`src/rtl/gshare_branch_predictor.sv`:
```
// Gshare conditional-branch predictor: GHR-xor-PC indexed table of saturating counters,
// self-initialising walker, speculative history with WB repair. Optional stats: PRED_STATS_EN.
module gshare_branch_predictor #(
  parameter int ADDR_W    = 16,
  parameter int IDX_BITS  = 5,
  parameter int HIST_BITS = 5,  // 1 <= HIST_BITS <= IDX_BITS
  parameter int CTR_BITS  = 2   // >= 1
) (
  input  logic                 clk,
  input  logic                 rst_n,
  output logic                 ready,
  input  logic                 lookup_valid,
  input  logic [ADDR_W-1:0]    lookup_pc,
  output logic                 pred_taken,
  output logic [IDX_BITS-1:0]  pred_idx,
  output logic [HIST_BITS-1:0] pred_hist,
  input  logic                 upd_valid,
  input  logic [IDX_BITS-1:0]  upd_idx,
  input  logic [HIST_BITS-1:0] upd_hist,
  input  logic                 upd_taken,
  input  logic                 upd_mispredict,
  output logic [31:0]          stat_lookups,
  output logic [31:0]          stat_updates,
  output logic [31:0]          stat_mispredicts
);

  localparam int                  ENTRIES     = 1 << IDX_BITS;
  localparam logic [CTR_BITS-1:0] CTR_WEAK_NT = CTR_BITS'((1 << (CTR_BITS - 1)) - 1);
  localparam logic [CTR_BITS-1:0] CTR_MAX     = '1;
  localparam logic [CTR_BITS-1:0] CTR_MIN     = '0;

  typedef enum logic {
    S_INIT  = 1'b0,
    S_READY = 1'b1
  } state_e;

  state_e              state_q, state_d;
  logic [IDX_BITS-1:0] ptr_q, ptr_d;
  logic [HIST_BITS-1:0] ghr_q;

  logic                 lookup_fire;
  logic                 upd_fire;
  logic                 recover;
  logic [IDX_BITS-1:0]  lookup_idx;
  logic [HIST_BITS-1:0] ghr_shift;
  logic [HIST_BITS-1:0] ghr_recover;

  logic [CTR_BITS-1:0] table_q [ENTRIES];
  logic                wr_en;
  logic [IDX_BITS-1:0] wr_idx;
  logic [CTR_BITS-1:0] wr_data;
  logic [CTR_BITS-1:0] upd_ctr;
  logic [CTR_BITS-1:0] upd_ctr_next;

  // ---------------------------------------------------------------------------
  // Init walker FSM
  // ---------------------------------------------------------------------------
  // NOTE: sequential state uses non-blocking (<=) so every flop samples pre-edge values.
  always_ff @(posedge clk or negedge rst_n) begin
    if (!rst_n) begin
      state_q <= S_INIT;
      ptr_q   <= '0;
    end else begin
      state_q <= state_d;
      ptr_q   <= ptr_d;
    end
  end

  // NOTE: defaults first so every path assigns every output and no latch is inferred.
  always_comb begin
    state_d = state_q;
    ptr_d   = ptr_q;
    case (state_q)
      S_INIT: begin
        ptr_d = ptr_q + 1'b1;
        if (ptr_q == IDX_BITS'(ENTRIES - 1)) state_d = S_READY;
      end
      S_READY: state_d = S_READY;
      default: state_d = S_INIT;
    endcase
  end

  assign ready       = (state_q == S_READY);
  assign lookup_fire = lookup_valid & ready;
  assign upd_fire    = upd_valid & ready;
  assign recover     = upd_fire & upd_mispredict;

  // ---------------------------------------------------------------------------
  // Lookup (read port). PC bit 0 is always zero for word-aligned instructions.
  // ---------------------------------------------------------------------------
  assign lookup_idx = lookup_pc[IDX_BITS:1] ^ IDX_BITS'(ghr_q);
  assign pred_idx   = lookup_idx;
  assign pred_hist  = ghr_q;
  assign pred_taken = ready & table_q[lookup_idx][CTR_BITS-1];

  // ---------------------------------------------------------------------------
  // Read-modify-write port: shared by the init walker and WB training
  // ---------------------------------------------------------------------------
  assign upd_ctr = table_q[upd_idx];

  always_comb begin
    upd_ctr_next = upd_ctr;
    if (upd_taken) begin
      if (upd_ctr != CTR_MAX) upd_ctr_next = upd_ctr + 1'b1;
    end else begin
      if (upd_ctr != CTR_MIN) upd_ctr_next = upd_ctr - 1'b1;
    end
  end

  always_comb begin
    wr_en   = 1'b0;
    wr_idx  = ptr_q;
    wr_data = CTR_WEAK_NT;
    if (!ready) begin
      wr_en = 1'b1;
    end else if (upd_valid) begin
      wr_en   = 1'b1;
      wr_idx  = upd_idx;
      wr_data = upd_ctr_next;
    end
  end

  // NOTE: the table has no reset; the walker initialises it, keeping it a plain register file.
  always_ff @(posedge clk) begin
    if (wr_en) table_q[wr_idx] <= wr_data;
  end

  // ---------------------------------------------------------------------------
  // Global history: speculative shift at IF, repaired from the WB snapshot
  // ---------------------------------------------------------------------------
  if (HIST_BITS == 1) begin : g_hist_one
    assign ghr_shift   = pred_taken;
    assign ghr_recover = upd_taken;
  end else begin : g_hist_multi
    assign ghr_shift   = {ghr_q[HIST_BITS-2:0], pred_taken};
    assign ghr_recover = {upd_hist[HIST_BITS-2:0], upd_taken};
  end

  // A same-cycle lookup shift is discarded when WB repairs the history.
  always_ff @(posedge clk or negedge rst_n) begin
    if (!rst_n) begin
      ghr_q <= '0;
    end else if (recover) begin
      ghr_q <= ghr_recover;
    end else if (lookup_fire) begin
      ghr_q <= ghr_shift;
    end
  end

  // ---------------------------------------------------------------------------
  // Optional statistics
  // ---------------------------------------------------------------------------
`ifdef PRED_STATS_EN
  always_ff @(posedge clk or negedge rst_n) begin
    if (!rst_n) begin
      stat_lookups     <= '0;
      stat_updates     <= '0;
      stat_mispredicts <= '0;
    end else begin
      if (lookup_fire) stat_lookups     <= stat_lookups + 32'd1;
      if (upd_fire)    stat_updates     <= stat_updates + 32'd1;
      if (recover)     stat_mispredicts <= stat_mispredicts + 32'd1;
    end
  end
`else
  assign stat_lookups     = '0;
  assign stat_updates     = '0;
  assign stat_mispredicts = '0;
`endif

  // Address bits outside the index field and the oldest carried history bit are not needed.
  if (IDX_BITS + 1 < ADDR_W) begin : g_pc_hi
    logic unused_pc_hi;
    assign unused_pc_hi = ^lookup_pc[ADDR_W-1:IDX_BITS+1];
  end
  logic unused_misc;
  assign unused_misc = ^{lookup_pc[0], upd_hist};

endmodule
```
`config.mk`:
```
export PLATFORM = asap7
export DESIGN_NAME = gshare_branch_predictor
export DESIGN_NICKNAME = d
export VERILOG_FILES = /design/src/rtl/gshare_branch_predictor.sv
export SDC_FILE = /design/constraint.sdc
export NUM_CORES = 1
export LEC_CHECK = 0
export BUFFER_PORTS_ARGS = -buffer_cell BUFx4_ASAP7_75t_R
export CAP_MARGIN = 5
export CORE_UTILIZATION = 45
export CORNER = TC
export CTS_BUF_LIST = BUFx2_ASAP7_75t_R BUFx4_ASAP7_75t_R BUFx8_ASAP7_75t_R
export CTS_CLUSTER_SIZE = 40
export DETAILED_ROUTE_END_ITERATION = 16
export GPL_TIMING_DRIVEN = 0
export PLACE_DENSITY = 0.84
export SYNTH_ARGS = -nofsm -noshare
export SYNTH_HDL_FRONTEND = slang
export SYNTH_SLANG_ARGS = --single-unit
```
`constraint.sdc`:
```
# times in ps, capacitances in fF
create_clock -name clk -period 335 [get_ports clk]
set_input_delay 67 -clock clk [delete_from_list [all_inputs] [get_ports clk]]
set_output_delay 67 -clock clk [all_outputs]
set_load 2 [all_outputs]
```
`asap7_excerpts/config.mk`:
```
# From asap7/config.mk (excerpt)
# A value set with ?= is a default, which the design's own settings replace.
export DONT_USE_CELLS          = *x1p*_ASAP7* *xp*_ASAP7*
export DONT_USE_CELLS          += SDF* ICG*
export PLACE_DENSITY ?= 0.60
export MIN_ROUTING_LAYER       ?= M2
export MIN_CLK_ROUTING_LAYER   ?= M4
export MAX_ROUTING_LAYER       ?= M7
```
`asap7_excerpts/tech.lef`:
```
# From asap7/lef/asap7_tech_1x_201209.lef (excerpt)
LAYER M1
  TYPE ROUTING ;
  DIRECTION VERTICAL ;
  PITCH 0.036 ;
  WIDTH 0.018 ;
END M1
LAYER M2
  TYPE ROUTING ;
  DIRECTION HORIZONTAL ;
  WIDTH 0.018 ;
  PITCH 0.045 0.036 ;
END M2
LAYER M3
  TYPE ROUTING ;
  DIRECTION VERTICAL ;
  PITCH 0.036 ;
  WIDTH 0.018 ;
END M3
LAYER M4
  TYPE ROUTING ;
  DIRECTION HORIZONTAL ;
  PITCH 0.048 ;
  WIDTH 0.024 ;
END M4
LAYER M5
  TYPE ROUTING ;
  DIRECTION VERTICAL ;
  PITCH 0.048 ;
  WIDTH 0.024 ;
END M5
LAYER M6
  TYPE ROUTING ;
  DIRECTION HORIZONTAL ;
  PITCH 0.064 ;
  WIDTH 0.032 ;
END M6
LAYER M7
  TYPE ROUTING ;
  DIRECTION VERTICAL ;
  PITCH 0.064 ;
  WIDTH 0.032 ;
  TYPE ROUTING ;
  DIRECTION VERTICAL ;
END M7
# From asap7/lef/asap7sc7p5t_28_R_1x_220121a.lef (excerpt)
SITE asap7sc7p5t
  CLASS CORE ;
  SIZE 0.054 BY 0.270 ;
END asap7sc7p5t
```
`asap7_excerpts/setRC.tcl`:
```
# From asap7/setRC.tcl (excerpt)
# kohm/um and fF/um, for estimates until the routed wires are extracted.
set_layer_rc -layer M2 -resistance 4.62311E-02 -capacitance 1.84542E-01
set_layer_rc -layer M3 -resistance 3.63251E-02 -capacitance 1.53955E-01
set_layer_rc -layer M4 -resistance 2.03083E-02 -capacitance 1.89434E-01
set_layer_rc -layer M5 -resistance 1.93005E-02 -capacitance 1.71593E-01
set_layer_rc -layer M6 -resistance 1.18619E-02 -capacitance 1.76146E-01
set_layer_rc -layer M7 -resistance 1.25311E-02 -capacitance 1.47030E-01
set_wire_rc -signal -resistance 3.23151E-02 -capacitance 1.73323E-01
set_wire_rc -clock -resistance 5.13971E-02 -capacitance 1.44549E-01
```
`asap7_excerpts/cells.lib`:
```
/* Excerpt of the cell library that the flow read, with its values unchanged. Cells: for some kinds
   of gate, the type with the most total area after synthesis of the first run. It also covers part
   of the worst setup path after synthesis of the first run. Some of that path's arcs have their
   delay table, with only the index points near the path's slews and loads. The other tables are
   samples, cut to their first index points. All files have the units and conditions of the first.
   Everything else is left out. */
/* asap7/lib/NLDM/asap7sc7p5t_AO_RVT_TT_nldm_211120.lib.gz */
library (asap7sc7p5t_AO_RVT_TT_nldm_211120) {
  delay_model : table_lookup;
  capacitive_load_unit (1,ff);
  leakage_power_unit : "1pW";
  time_unit : "1ps";
  voltage_unit : "1V";
  input_threshold_pct_fall : 50;
  input_threshold_pct_rise : 50;
  nom_temperature : 25;
  nom_voltage : 0.7;
  output_threshold_pct_fall : 50;
  output_threshold_pct_rise : 50;
  slew_lower_threshold_pct_fall : 10;
  slew_lower_threshold_pct_rise : 10;
  slew_upper_threshold_pct_fall : 90;
  slew_upper_threshold_pct_rise : 90;
  operating_conditions (PVT_0P7V_25C) {
    process : 1;
    temperature : 25;
    voltage : 0.7;
  }
  lu_table_template (delay_template_7x7_x1) {
    variable_1 : input_net_transition;
    variable_2 : total_output_net_capacitance;
  }
  cell (AO21x1_ASAP7_75t_R) {
    area : 0.08748;
    leakage_power () {
      value : 121.333;
    }
    pin (Y) {
      direction : output;
      function : "(A1 * A2) + (B)";
      timing () {
        related_pin : "A1";
        timing_sense : positive_unate;
        timing_type : combinational;
        cell_fall (delay_template_7x7_x1) {
          index_1 ("5, 10, 20, 40");
          index_2 ("0.72, 1.44, 2.88, 5.76");
          values ( \
            "19.7031, 22.7409, 27.9998, 37.6705", \
            "21.1685, 24.2102, 29.479, 39.152", \
            "24.4273, 27.4572, 32.7291, 42.4191", \
            "29.9196, 33.0527, 38.3962, 48.1216" \
          );
        }
      }
    }
    pin (A1) {
      direction : input;
      capacitance : 0.556025;
    }
    pin (A2) {
      direction : input;
      capacitance : 0.57002;
    }
    pin (B) {
      direction : input;
      capacitance : 0.570737;
    }
  }
}
/* asap7/lib/NLDM/asap7sc7p5t_INVBUF_RVT_TT_nldm_220122.lib.gz */
library (asap7sc7p5t_INVBUF_RVT_TT_nldm_211120) {
  lu_table_template (delay_template_7x7_x1) {
    variable_1 : input_net_transition;
    variable_2 : total_output_net_capacitance;
  }
  power_lut_template (power_template_7x7_x1) {
    variable_1 : input_transition_time;
    variable_2 : total_output_net_capacitance;
  }
  cell (BUFx2_ASAP7_75t_R) {
    area : 0.0729;
    leakage_power () {
      value : 136.426;
    }
    pin (Y) {
      direction : output;
      function : "A";
      timing () {
        related_pin : "A";
        timing_sense : positive_unate;
        timing_type : combinational;
        cell_rise (delay_template_7x7_x1) {
          index_1 ("10, 20");
          index_2 ("5.76, 11.52");
          values ( \
            "28.3809, 39.8884", \
            "31.5351, 43.0399" \
          );
        }
      }
      internal_power () {
        related_pin : "A";
        rise_power (power_template_7x7_x1) {
          index_1 ("5, 10, 20");
          index_2 ("1.44, 2.88");
          values ( \
            "0.173793, 0.182104", \
            "0.170148, 0.177769", \
            "0.162561, 0.167426" \
          );
        }
      }
    }
    pin (A) {
      direction : input;
      capacitance : 0.534279;
    }
  }
  cell (INVx1_ASAP7_75t_R) {
    area : 0.04374;
    pin (Y) {
      direction : output;
      function : "!A";
      timing () {
        related_pin : "A";
        timing_sense : negative_unate;
        timing_type : combinational;
        cell_fall (delay_template_7x7_x1) {
          index_1 ("20, 40, 80");
          index_2 ("1.44, 2.88, 5.76");
          values ( \
            "13.3743, 18.4017, 27.697", \
            "17.8226, 24.5832, 35.049", \
            "23.7179, 33.1966, 47.1425" \
          );
        }
      }
    }
    pin (A) {
      direction : input;
      capacitance : 0.619928;
    }
  }
}
/* asap7/lib/NLDM/asap7sc7p5t_OA_RVT_TT_nldm_211120.lib.gz */
library (asap7sc7p5t_OA_RVT_TT_nldm_211120) {
  lu_table_template (delay_template_7x7_x1) {
    variable_1 : input_net_transition;
    variable_2 : total_output_net_capacitance;
  }
  cell (OA21x2_ASAP7_75t_R) {
    area : 0.10206;
    pin (Y) {
      direction : output;
      function : "(A1 * B) + (A2 * B)";
      timing () {
        related_pin : "A2";
        timing_sense : positive_unate;
        timing_type : combinational;
        cell_fall (delay_template_7x7_x1) {
          index_1 ("40, 80");
          index_2 ("1.44, 2.88");
          values ( \
            "34.282, 37.7652", \
            "42.9291, 46.6267" \
          );
        }
      }
    }
    pin (A1) {
      direction : input;
      capacitance : 0.554684;
    }
    pin (A2) {
      direction : input;
      capacitance : 0.584891;
    }
    pin (B) {
      direction : input;
      capacitance : 0.572654;
    }
  }
  cell (OA31x2_ASAP7_75t_R) {
    area : 0.2187;
    leakage_power () {
      value : 191.122;
    }
    pin (Y) {
      direction : output;
      function : "(A1 * B1) + (A2 * B1) + (A3 * B1)";
    }
    pin (A1) {
      direction : input;
      capacitance : 0.881756;
    }
    pin (A2) {
      direction : input;
      capacitance : 0.886317;
    }
    pin (A3) {
      direction : input;
      capacitance : 1.06364;
    }
    pin (B1) {
      direction : input;
      capacitance : 0.5018;
    }
  }
}
/* asap7/lib/NLDM/asap7sc7p5t_SEQ_RVT_TT_nldm_220123.lib */
library (asap7sc7p5t_SEQ_RVT_TT_nldm_220123) {
  lu_table_template (delay_template_7x7) {
    variable_1 : input_net_transition;
    variable_2 : total_output_net_capacitance;
  }
  power_lut_template (passive_power_template_7x1) {
    variable_1 : input_transition_time;
  }
  cell (DFFASRHQNx1_ASAP7_75t_R) {
    area : 0.37908;
    pin (QN) {
      direction : output;
      function : "IQN";
      timing () {
        related_pin : "CLK";
        timing_sense : non_unate;
        timing_type : rising_edge;
        cell_fall (delay_template_7x7) {
          index_1 ("5, 10");
          index_2 ("1.44, 2.88");
          values ( \
            "58.133, 67.2161", \
            "59.8579, 68.9454" \
          );
        }
      }
    }
    pin (CLK) {
      direction : input;
      capacitance : 0.462899;
    }
    pin (D) {
      direction : input;
      capacitance : 0.561679;
    }
    pin (RESETN) {
      direction : input;
      capacitance : 0.73979;
    }
    pin (SETN) {
      direction : input;
      capacitance : 1.07945;
    }
    ff (IQN,IQNN) {
      clear : "!SETN";
      clocked_on : "CLK";
      next_state : "!D";
      preset : "!RESETN";
    }
  }
  cell (DFFHQNx1_ASAP7_75t_R) {
    area : 0.2916;
    leakage_power () {
      value : 229.737;
    }
    pin (QN) {
      direction : output;
      function : "IQN";
    }
    pin (CLK) {
      direction : input;
      capacitance : 0.474736;
      internal_power () {
        when : "(!D * !QN)";
        fall_power (passive_power_template_7x1) {
          index_1 ("5, 10, 20");
          values ( \
            "0.573837, 0.570405, 0.564506" \
          );
        }
      }
    }
    pin (D) {
      direction : input;
      capacitance : 0.558822;
    }
    ff (IQN,IQNN) {
      clocked_on : "CLK";
      next_state : "!D";
    }
  }
}
/* asap7/lib/NLDM/asap7sc7p5t_SIMPLE_RVT_TT_nldm_211120.lib.gz */
library (asap7sc7p5t_SIMPLE_RVT_TT_nldm_211120) {
  lu_table_template (delay_template_7x7_x1) {
    variable_1 : input_net_transition;
    variable_2 : total_output_net_capacitance;
  }
  cell (AND3x1_ASAP7_75t_R) {
    area : 0.08748;
    pin (Y) {
      direction : output;
      function : "(A * B * C)";
      timing () {
        related_pin : "B";
        timing_sense : positive_unate;
        timing_type : combinational;
        cell_fall (delay_template_7x7_x1) {
          index_1 ("10, 20");
          index_2 ("1.44, 2.88");
          values ( \
            "19.0343, 23.9222", \
            "22.4385, 27.3335" \
          );
        }
      }
    }
    pin (A) {
      direction : input;
      capacitance : 0.589755;
    }
    pin (B) {
      direction : input;
      capacitance : 0.553015;
    }
    pin (C) {
      direction : input;
      capacitance : 0.55229;
    }
  }
  cell (NAND2x1_ASAP7_75t_R) {
    area : 0.08748;
    leakage_power () {
      value : 91.2355;
    }
    pin (Y) {
      direction : output;
      function : "(!A) + (!B)";
    }
    pin (A) {
      direction : input;
      capacitance : 0.990183;
    }
    pin (B) {
      direction : input;
      capacitance : 0.990331;
    }
  }
  cell (OR4x1_ASAP7_75t_R) {
    area : 0.10206;
    pin (Y) {
      direction : output;
      function : "(A) + (B) + (C) + (D)";
      timing () {
        related_pin : "D";
        timing_sense : positive_unate;
        timing_type : combinational;
        cell_fall (delay_template_7x7_x1) {
          index_1 ("5, 10, 20");
          index_2 ("0.72, 1.44");
          values ( \
            "36.674, 40.7448", \
            "37.6846, 41.7428", \
            "39.549, 43.6281" \
          );
        }
      }
    }
    pin (A) {
      direction : input;
      capacitance : 0.596175;
    }
    pin (B) {
      direction : input;
      capacitance : 0.551855;
    }
    pin (C) {
      direction : input;
      capacitance : 0.547777;
    }
    pin (D) {
      direction : input;
      capacitance : 0.567232;
    }
  }
}
```
* Word level (Yosys, flattened, before mapping) *
Memories as Yosys holds them, arrays and structs flattened.
Cells that the tools add are included.

storage, ports and cells
  register bits = 11
  bits in latches = 0
  bits in writable memories = 64
  memory bits (read-only) = 0
  input port bits = 32
  output and inout port bits = 108
  word-level logic and storage cells = 32
  memories = 1

memories
  name     words  bits a word  rd ports  clocked after memory_dff  write ports  RTL line  source
  table_q  32     2            2         0                         1            48        logic [CTR_BITS-1:0] table_q [ENTRIES];

operators by class
  add/subtract/negate cells = 3
  multipliers = 0
  div/mod/pow operators = 0
  magnitude comparators = 0
  equality and inequality tests = 2
  shift-type cells = 0
  multiplexer cells = 15
  bitwise operators = 6
  reductions and logical operators = 2

operator list
  operator                                          count
  2-to-1 mux 5 bit                                  4
  2-to-1 mux 2 bit                                  5
  adder 5 x 1 -> 5 bit, second input constant       1
  == test 5 bit, second input constant              1
  2-to-1 mux 1 bit                                  5
  bitwise XOR 5 bit                                 1
  bitwise AND 1 bit                                 4
  nonzero test 2 bit                                2
  adder 2 x 1 -> 2 bit, second input constant       1
  inequality test 2 bit, second input constant      1
  one-hot mux 1 bit (2 select lines)                1
  subtractor 2 x 1 -> 2 bit, second input constant  1
  NOT 1 bit                                         1

* Longest topological paths before layout *
Gate-level depths: netlist of the first run.
An unclocked memory read counts as a cell.

  depth in word-level cells = 6
  mapped depth = 11
  gate-level depth less buffers = 8

* Least setup slack after synthesis of the first run *
No wires, ideal clock.

  path kind = reg2out
  start point = register ghr_q[0], in the netlist pred_hist[0]
  end point = output port pred_taken
  arrival = 307.4 ps
  required time = 268.0 ps
  path slack = -39.4 ps
  stages on the path, launching flop included = 9
  path buffers = 1
  cell sequence = DFFASRHQNx1 -> XOR2x2 -> BUFx2 -> INVx1 -> OA21x2 -> AO21x1 -> OR4x1 -> AO21x1 -> AND3x1

between the ends
  cells in the longest elaborated chain, start to end = 3

RTL lines
  element                   RTL line  source
  start, declared           39        logic [HIST_BITS-1:0] ghr_q;
  start signal, assigned    144       ghr_q <= ghr_recover;
  start signal, assigned    146       ghr_q <= ghr_shift;
  bitwise XOR 5 bit         91        assign lookup_idx = lookup_pc[IDX_BITS:1] ^ IDX_BITS'(ghr_q);
  via pred_idx[0]           15        output logic [IDX_BITS-1:0] pred_idx,
  memory read (32 x 2 bit)  n/a
  bitwise AND 1 bit         94        assign pred_taken = ready & table_q[lookup_idx][CTR_BITS-1];
  end, declared             14        output logic pred_taken,

The timed path passes the listed nets, and every way through them passes these cells.

* Final worst setup path of the first run *
  start point = register ghr_q[0], in the netlist pred_hist[0]
  end point = output port pred_taken

between the ends
  cells in the longest elaborated chain, start to end = 3

RTL lines
  element                   RTL line
  bitwise XOR 5 bit         91
  memory read (32 x 2 bit)  n/a
  bitwise AND 1 bit         94

Every way passes these cells.

* The excerpt's cells in the synthesized netlist of the first run *
cells by type
  cell type                      count  total area (sq um)
  DFFHQNx1                       64     18.662
  BUFx2                          120    8.748
  NAND2x1                        80     6.998
  OA31x2                         29     6.342
  DFFASRHQNx1                    11     4.170
  AO21x1                         46     4.024
  INVx1                          79     3.455
  AND3x1                         28     2.449
  OA21x2                         14     1.429
  OR4x1                          8      0.816
  types not in the excerpt (27)  205    22.468
  total                          684    79.563

* Slew, load and delay along the worst setup path after synthesis of the first run *
No wires, ideal clock.

launch
  path kind = reg2out
  launch clock arrival = 0.0 ps

arc by arc
  cell type    pins       edge in and out  slew at the input (ps)  fanout  load (fF)  arc delay (ps)
  DFFASRHQNx1  CLK to QN  rise to fall     0.0                     3       2.13       60.8
  XOR2x2       A to Y     fall to rise     32.7                    2       1.07       39.4
  BUFx2        A to Y     rise to rise     11.3                    10      9.06       35.4
  INVx1        A to Y     rise to fall     43.2                    5       5.15       33.7
  OA21x2       A2 to Y    fall to fall     41.9                    1       0.55       32.5
  AO21x1       A1 to Y    fall to fall     9.2                     1       0.57       20.3
  OR4x1        D to Y     fall to fall     8.9                     1       0.55       36.5
  AO21x1       A1 to Y    fall to fall     12.8                    2       1.65       25.9
  AND3x1       B to Y     fall to fall     15.9                    1       2.00       23.0

at the end point
  arrival = 307.4 ps
  required time = 268.0 ps
  path slack = -39.4 ps

==> run metrics, run 1 <==
GP Congestion 0.603; CP max FO 8; WL/cell 1.98 µm; most common flop cell mapped by yosys DFFHQNx1; CTS Buffer Depth 2; top cells by area, synth DFFHQNx1 (23%), BUFx2 (11%), NAND2x1 (8.8%); failing checks setup timing; Tmin final about 440 ps; Mapped Area approximately 80 µm²; Crit path required time 268 ps; Root Buffer BUFx4; post-synthesis sequential element count 75; Ant. Diodes 0; core footprint between 150 and 200 µm²; Synth area leader DFFHQNx1; CTS tree done; nets@finish 883; vias in the first global route 5,533; Hold Path Class in -> async; Final Skew 4.91 ps; fill count 898; area of the multi-input gates 42.7 µm²; fin crit share 1.32; final wirelength around 1900 µm; crit path DAT 374 ps; synth cell count leaders BUFx2 (120), NAND2x1 (80), INVx1 (79); Post-DRT Antenna Nets 0; P_leak around 0.089 µW; yosys synthesis warning count 1; Worst-path clk slew approximately 23 ps; post-place instance area 91.2 µm²; # clock sinks 75; endpoint class of the critical path primary output; synthesized instance count 684; most common cell in the netlist BUFx2; Critical Path Max Stage Delay 65 ps; cells along the critical path XOR2x2 > BUFx6f > BUFx6f > NAND2x1 > OA211x2 > OR3x1 > AO21x1 > AND2x2 > AND3x1 > BUFx4f; Layout Cells excl Fill roughly 950; Yosys top cell area share 0.235; all-layer global routing usage 0.0972; worst skew pair latency 66 ps; global-route wire length before repair 2790 µm; startpoint types flip-flop; Final setup viols 32; Fmax 2270 MHz; DRC violations left 0; I/O Buffers 29; MaxCap Viol Count 0; post-synth cell types 37; total power between 700 and 800 µW; detailed-route via count between 6,000 and 7,000; Area Overhead vs Synth 20.1%; syn_area_per_cell 0.116 µm²; WP buf/inv 3; Setup CP Type reg -> out; largest net degree at the start of global routing 12; asr flop ratio synth 0.147; global route total overflow 0; PwrDens 7790 nW/µm²; placed cells 914; final non-filler cell area ~96 µm²; layout cell share with drive strength beyond 1 0.406; most frequent cell on the critical path BUFx6f; Worst Tran Pin Value 98.5 ps; Initial Util 0.464; FF/Latch Area 22.8 µm²; slew margin rel. 0.692; CTS Buf Count 9; post-DR vias/cell 6.66; CTS HTree Levels 3; status finished, violations left; chip width 15.3 µm; setup slack after layout -106 ps; HPWL Detailed 1420 µm; max-slew violation count 0; first-pass iteration count of the detailed router 6; die area approximately 230 µm²; Initial DRC Count 199; RSZ-0062 raised after global routing yes; final hold violation count 0; Seq/Total Area, Yosys 0.287; # IOs 140; slowest stage cell, crit path DFFASRHQNx1; Worst VDD drop 0.00205 V; delay-heaviest family, CP simple AND/OR/NAND/NOR gates; # rows 48; height of the die 15.3 µm
## path summary, 6_finish.rpt
path	from	endpoint	slack [ps]	cells past startpoint
worst max-delay path	pred_hist[0]$_DFFE_PN0P_	pred_taken	-106	10
worst min-delay path	rst_n	ptr_q[1]$_DFFE_PN0N_	16	2
worst max register to register	table_q[2][1]$_DFFE_PP_	table_q[29][0]$_DFFE_PP_	-10	9
worst min register to register	table_q[29][0]$_DFFE_PP_	table_q[29][0]$_DFFE_PP_	68	2
max in group asynchronous	rst_n	pred_hist[0]$_DFFE_PN0P_	303	2
min in group clk	upd_hist[0]	pred_hist[1]$_DFFE_PN0P_	31	2
## layout by cell type (no fill, tap or decap), types with 11 or more instances in the layout
cell type,count
AND2x2,23
AND3x1,28
AO21x1,46
AO32x1,31
BUFx2,115
BUFx3,20
BUFx4,37
BUFx6f,11
DFFASRHQNx1,11
DFFHQNx1,64
INVx1,75
NAND2x1,76
NOR2x1,33
OA211x2,42
OA21x2,14
OA31x2,29
OR2x2,14
OR3x1,17
TIEHIx1,11
TIELOx1,96
## cells by family (layout without fill, tap and decap cells)
kind of cell	count (synthesis)	count (layout)	synth area share
buffers and inverters	213	279	0.179
and+or+nand+nor	208	208	0.232
AOI/OAI and AO/OA	177	177	0.283
DFF	75	75	0.287
xor gates and xnor gates	9	9	0.0181
other	2	107	0.00110
## worst register-to-register path, stage by stage (launching register included)
cell	delay (ps)
DFFHQNx1	64
BUFx3	27
NAND2x2	8
OA211x2	35
AO21x1	24
OA21x2	26
OR5x1	56
AND2x6	44
BUFx12f	30
OA22x2	27
## per-layer routing
| metal | track usage | wire length (µm) | part of all wire |
|---|---|---|---|
| M2 | 0.208 | 607 | 0.32 |
| M3 | 0.193 | 910 | 0.48 |
| M4 | 0.0335 | 272 | 0.14 |
| M5 | 0.0397 | 93 | 0.049 |
| M6 | 0 | 0 | 0 |
| M7 | 0 | 0 | 0 |
## state kept, by name, summed over array words and instances, names as in the netlist
signal / flops
table_q: 64
ptr_q: 5
pred_hist: 5
ready: 1
## layout make-up
cell class | instances | area share
Multi-Input combinational cell | 394 | 0.447
Sequential cell | 75 | 0.239
Buffer | 134 | 0.123
Timing Repair Buffer | 51 | 0.0590
Tie cell | 107 | 0.0490
Inverter | 79 | 0.0368
Tap cell | 96 | 0.0293
Clock buffer | 13 | 0.0148
Clock inverter | 2 | 0.00153
## through the flow
step	hold WS [ps]	TNS, ps	utilization	setup WS (ps)
floorplan	45.8	-429	-	-9.42
global placement	67.6	-3560	0.532	-68.2
detailed placement	68.0	-3475	0.532	-69.2
CTS	13.3	-107	0.547	-107
global route	13.7	-344	0.557	-115
finish	15.7	-292	0.557	-106
## report_power, final
group          total (µW)  internal [µW]  switching (µW)
combinational         288            148             140
clock                 169           76.4            92.7
sequential            287            276            10.6
## repair_timing
item | CTS | global route
endpoints found under the setup margin | 12 | 35
hold endpoints to repair | 11 | 0
pin swaps | 10 | 24
gates resized for setup | 5 | 14
hold buffers | 1 | 0
setup buffers | 9 | 9
cloned | 0 | 3
Note: power is estimated with default switching activity, not from simulation.
==> run 2, diff against run 1 <==
==> constraint.sdc (replaced) <==
# times in ps, capacitances in fF
create_clock -name clk -period 335 [get_ports clk]
set_input_delay 33.5 -clock clk [delete_from_list [all_inputs] [get_ports clk]]
set_output_delay 33.5 -clock clk [all_outputs]
set_load 2 [all_outputs]
==> run metrics, run 2 (synthesis results as in run 1) <==
WL/cell 1.95 µm (-1.4%); die area 234 µm² (unchanged); I/O Buffers 29 (unchanged); GP Congestion 0.600 (-0.61%); Clk pwr share 0.225 (-0.002); CTS Buf Count 9 (unchanged); Ant. Diodes 0 (unchanged); endpoint class of the critical path primary output; setup TNS -70.3 ps (+221 ps); Worst R2R Start table_q[2][1]$_DFFE_PP_; PwrDens 7770 nW/µm² (-0.28%); slew margin rel. 0.705 (+0.0132); reg-to-reg critical path endpoint table_q[14][0]$_DFFE_PP_; area of the multi-input gates 42.4 µm² (-0.75%); switching share of power 0.337 (+0.00954); FF/Latch Area 22.8 µm² (unchanged); # rows 48 (unchanged); Switch Pwr 244 µW (+0.18%); total power 725 µW (-2.7%); Int Pwr 480 µW (-4.0%); Initial DRC Count 159 (-20%); CTS Buffer Depth 2 (unchanged); most common cell after layout, fill and taps aside BUFx2; RSZ-0062 raised after global routing yes; chip width 15.3 µm (unchanged); Hold Path Class in -> async; # IOs 140 (unchanged); power share of the sequential group 0.396 (+0.010); CTS HTree Levels 3 (unchanged); CP max FO 6 (-2); cells on worst reg2reg path 9 (unchanged); DRC violations left 0 (unchanged); Worst VDD drop 0.00223 V (+8.8%); HPWL Detailed 1430 µm (+0.26%); largest net degree at the start of global routing 13 (+1); Worst Tran Pin Value 94.3 ps (-4.21 ps); global-route wire length before repair 2800 µm (+0.36%); Worst Setup SP pred_hist[2]$_DFFE_PN0P_; CTS tree done; fill count 922 (+2.7%); Crit path required time 302 ps (+33 ps); # clock sinks 75 (unchanged); first-pass iteration count of the detailed router 4 (-2); MaxCap Viol Count 0 (unchanged); global route total overflow 0 (unchanged); fin crit share 1.21 (-0.106); Final setup viols 1 (-97%); Root Buffer BUFx4; height of the die 15.3 µm (unchanged); Final Skew 4.55 ps (-0.361 ps); power share of the combinational group 0.379 (-0.008); Post-DRT Antenna Nets 0 (unchanged); R2R Setup Slk 5 ps (+15 ps); setup slack after layout -70.3 ps (+35.6 ps); most frequent cells in the layout BUFx2 (124), TIELOx1 (96), NAND2x1 (80), INVx1 (77), DFFHQNx1 (64); Fmax 2470 MHz (+8.8%); most flop-heavy register table_q; max-slew violation count 0 (unchanged); Largest register FFs 64 (unchanged); Worst-path clk slew 24 ps (+2 ps); P_leak 0.0843 µW (-5.0%); final wirelength 1850 µm (-1.9%); crit path DAT 372 ps (-2 ps); layout cell share with drive strength beyond 1 0.396 (-0.00984); startpoint types flip-flop; all-layer global routing usage 0.0968 (-0.000331); final hold violation count 0 (unchanged); Setup CP Type reg -> out; Initial Util 0.464 (unchanged); Tmin final 405 ps (-35.6 ps); vias in the first global route 5,660 (+2.3%); failing checks setup timing; detailed-route via count 6,285 (-0.84%); nets@finish 878 (-0.57%); Area Overhead vs Synth 17.2%; worst skew pair latency 65 ps (about the same); status finished, violations left; core footprint 171 µm² (unchanged); post-DR vias/cell 6.64 (-0.42%)
[run 2: cell count changes in the layout (fill, tap and decap cells not counted)]
cell     before  now
AND2x2       23   24
AND2x6        1    0
BUFx12f      10    3
BUFx2       115  124
BUFx3        20   14
BUFx4f        3    2
BUFx6f       11   10
BUFx8         2    1
INVx1        75   77
INVx2         4    3
INVx3         2    3
INVx4         0    1
NAND2x1      76   80
NAND2x2       4    0
[run 2: worst max path at each step]
stage	end	cells after the start
4_1_cts	pred_taken	10
3_5_place_dp	pred_taken	9
5_1_grt	pred_taken	10
3_3_place_gp	pred_taken	9
6_report	pred_taken	8
2_1_floorplan	pred_taken	8
[run 2: final cells by class]
| cell class | count | share of cell area |
|---|---|---|
| Timing Repair Buffer | 46 | 0.0481 |
| Buffer | 134 | 0.118 |
| Clock buffer | 11 | 0.0125 |
| Inverter | 79 | 0.0375 |
| Tie cell | 107 | 0.0502 |
| Multi-Input combinational cell | 394 | 0.455 |
| Sequential cell | 75 | 0.245 |
| Clock inverter | 5 | 0.00375 |
| Tap cell | 96 | 0.0300 |
[run 2: power by group through the flow]
| stage | Sequential, µW | Clock [µW] | Combinational [µW] |
|---|---|---|---|
| finish | 287 | 163 | 275 |
| detailed placement | 299 | 0 | 251 |
| global placement | 298 | 0 | 250 |
| global route | 288 | 172 | 286 |
| CTS | 287 | 163 | 269 |
| floorplan | 297 | 0 | 204 |
[run 2: what timing repair did]
action	CTS	global route
hold buffers	6	0
resized for setup	9	1
endpoints found under the setup margin	5	31
pin swaps	8	6
endpoints found under the hold margin	15	0
setup buffers	8	3
[run 2: metrics by stage]
stage	instance area (µm²)	worst slack (ps)	utilization	hold slack, ps	cells
2_1_floorplan	84.2	4.21	-	12.3	789
3_3_place_gp	89.9	-42.9	0.525	37.7	914
3_5_place_dp	89.9	-42.4	0.525	38.4	914
4_1_cts	92.9	-73.3	0.542	1.60	944
5_1_grt	93.3	-82.5	0.544	1.10	947
6_report	93.3	-70.3	0.544	3.63	947
[run 2: per-layer routing]
metal,up-vias,wire [µm],GRT usage
M4,128,257,0.0327
M3,542,845,0.184
M6,0,0,0
M5,0,127,0.0466
M2,3164,618,0.212
M7,-,0,0
M1,2451,-,-
[run 2: critical path, stage by stage, from the launching register on]
cell and delay (ps):
DFFASRHQNx1 67, XOR2x2 52, NOR2x1 18, OA211x2 40
AO21x1 23, OR4x1 37, AO21x1 26, AND3x1 21
BUFx4f 19
==> run 3, diff against run 2 <==
CORE_MARGIN = 0.5   (was default)
==> run metrics, run 3 (synthesis results as in run 1) <==
status finished, violations left; failing checks setup timing; startpoint types flip-flop; # rows 49 (+2.1%); endpoint class of the critical path primary output; final hold violation count 0 (unchanged); PwrDens 7750 nW/µm² (-0.18%); slowest stage cell, crit path DFFASRHQNx1; Initial DRC Count 137 (-14%); Area Overhead vs Synth 18.0%; nets@finish 884 (+0.68%); Ant. Diodes 0 (unchanged); CTS Buf Count 9 (unchanged); Final Skew 5.66 ps (+1.11 ps); # IOs 140 (unchanged); setup TNS -70.8 ps (-0.542 ps); final wirelength 1780 µm (-3.5%); final non-filler cell area 93.9 µm² (+0.67%); MaxCap Viol Count 0 (unchanged); P_leak 0.0853 µW (+1.1%); chip width 14.3 µm (-6.5%); worst skew pair latency 67 ps (+2 ps); cells along the critical path XOR2x2 > BUFx6f > BUFx6f > NAND2x1 > OA211x2 > OR3x1 > AO21x1 > AND2x2 > AND3x1 > BUFx4f; CP max FO 5 (-1); crit path DAT 372 ps (about the same); Worst VDD drop 0.00212 V (-5.2%); RSZ-0062 raised after global routing yes; most flop-heavy register table_q; all-layer global routing usage 0.106 (+0.00946); global-route wire length before repair 2720 µm (-2.9%); WP buf/inv 3 (+2); most common cell after layout, fill and taps aside BUFx2; Final setup viols 1 (unchanged); layout cell share with drive strength beyond 1 0.400 (+0.00353); fin crit share 1.21 (+0.00162); Routed M3 length 850 µm (+0.59%); M4 routed WL 238 µm (-7.4%); R2R Setup Slk 7 ps (+2 ps); HPWL Detailed 1350 µm (-5.3%); global route total overflow 0 (unchanged); GP Congestion 0.610 (+1.8%); WL/cell 1.87 µm (-4.2%); die area 204 µm² (-13%); delay-heaviest family, CP simple AND/OR/NAND/NOR gates; Largest register FFs 64 (unchanged); slew margin rel. 0.709 (+0.00382); Fmax 2460 MHz (-0.13%); CTS HTree Levels 3 (unchanged); CTS Buffer Depth 2 (unchanged); Crit path required time 302 ps (about the same); max-slew violation count 0 (unchanged); DRC violations left 0 (unchanged); post-place instance area 90.0 µm² (about the same); Post-DRT Antenna Nets 0 (unchanged); Critical Path Max Stage Delay 66 ps (about the same); vias in the first global route 5,557 (-1.8%); post-DR vias/cell 6.67 (+0.56%); fill count 913 (-0.98%); setup slack after layout -70.8 ps (-0.542 ps); largest net degree at the start of global routing 13 (unchanged); height of the die 14.3 µm (-6.5%); Worst Tran Pin Value 93.1 ps (-1.22 ps); Hold Path Class in -> reg; most frequent cell on the critical path BUFx6f; most frequent cells in the layout BUFx2 (126), TIELOx1 (96), NAND2x1 (80), INVx1 (77), DFFHQNx1 (64); Root Buffer BUFx4; Initial Util 0.455 (-0.00947); detailed-route via count 6,367 (+1.3%); routed length on M2 609 µm (-1.5%); Worst-path clk slew 22 ps (-2 ps); core footprint 175 µm² (+2.1%); first-pass iteration count of the detailed router 4 (unchanged); Tmin final 406 ps (+0.542 ps); I/O Buffers 29 (unchanged); Setup CP Type reg -> out; CTS tree done; # clock sinks 75 (unchanged)
[run 3: cell types whose count changed in the layout (fill, tap and decap cells not counted), sizes merged]
cell	delta
BUF	+6
INV	-1
[run 3: area by class of cell]
class                   count  area, µm²  share of cell area
clock buffers              11       1.17              0.0124
multi-input cells         394       42.4               0.452
repair buffers             52       4.99              0.0531
tie cells                 107       4.68              0.0498
inverters                  79       3.48              0.0371
well taps                  98       2.86              0.0304
plain buffers             134       11.2               0.119
flip-flops and latches     75       22.8               0.243
clock inverters             4      0.321             0.00342
[run 3: stage by stage]
stage / cells / utilization / hold slack (ps) / setup WS, ps / power, µW
after detailed placement: 916 / 0.514 / 37.8 / -40.5 / 549
final: 954 / 0.537 / 13.2 / -70.8 / 728
after CTS: 948 / 0.532 / 0.763 / -70.1 / 721
after global placement: 916 / 0.514 / 37.6 / -40.0 / 548
after global routing: 954 / 0.537 / 9.20 / -81.1 / 748
after floorplan: 789 / - / 12.3 / 4.21 / 501
[run 3: worst paths after layout]
check	start	endpoint	cells after the start
min in group asynchronous	rst_n	ptr_q[3]$_DFFE_PN0N_	4
max in group asynchronous	rst_n	pred_hist[1]$_DFFE_PN0P_	4
worst min-delay path	upd_hist[1]	pred_hist[2]$_DFFE_PN0P_	3
worst min register to register	table_q[13][1]$_DFFE_PP_	table_q[13][1]$_DFFE_PP_	2
worst max-delay path	pred_hist[0]$_DFFE_PN0P_	pred_taken	10
worst max register to register	table_q[18][1]$_DFFE_PP_	table_q[10][0]$_DFFE_PP_	8
[run 3: layer usage]
layer / vias up / global-route usage / part of all wire
M5: 0 / 0.0448 / 0.048
M4: 126 / 0.0300 / 0.13
M7: - / 0 / 0
M6: 0 / 0 / 0
M1: 2462 / - / -
M2: 3207 / 0.234 / 0.34
M3: 572 / 0.210 / 0.48
[run 3: where the power goes]
group	total, µW	switching [µW]	internal, µW
Clock	163	96.2	66.4
Combinational	279	138	141
Sequential	287	10.3	276
[run 3: what timing repair did]
item / CTS / global route
pin swaps: 9 / 6
gates resized for setup: 8 / 2
hold buffers: 6 / 1
hold endpoints to repair: 15 / 1
setup buffers: 10 / 5
gates cloned: 1 / 0
setup endpoints to repair: 15 / 12
[run 3: worst min-delay path: stages]
cell	delay (ps)
BUFx2	15
BUFx4	24
OA21x2	23
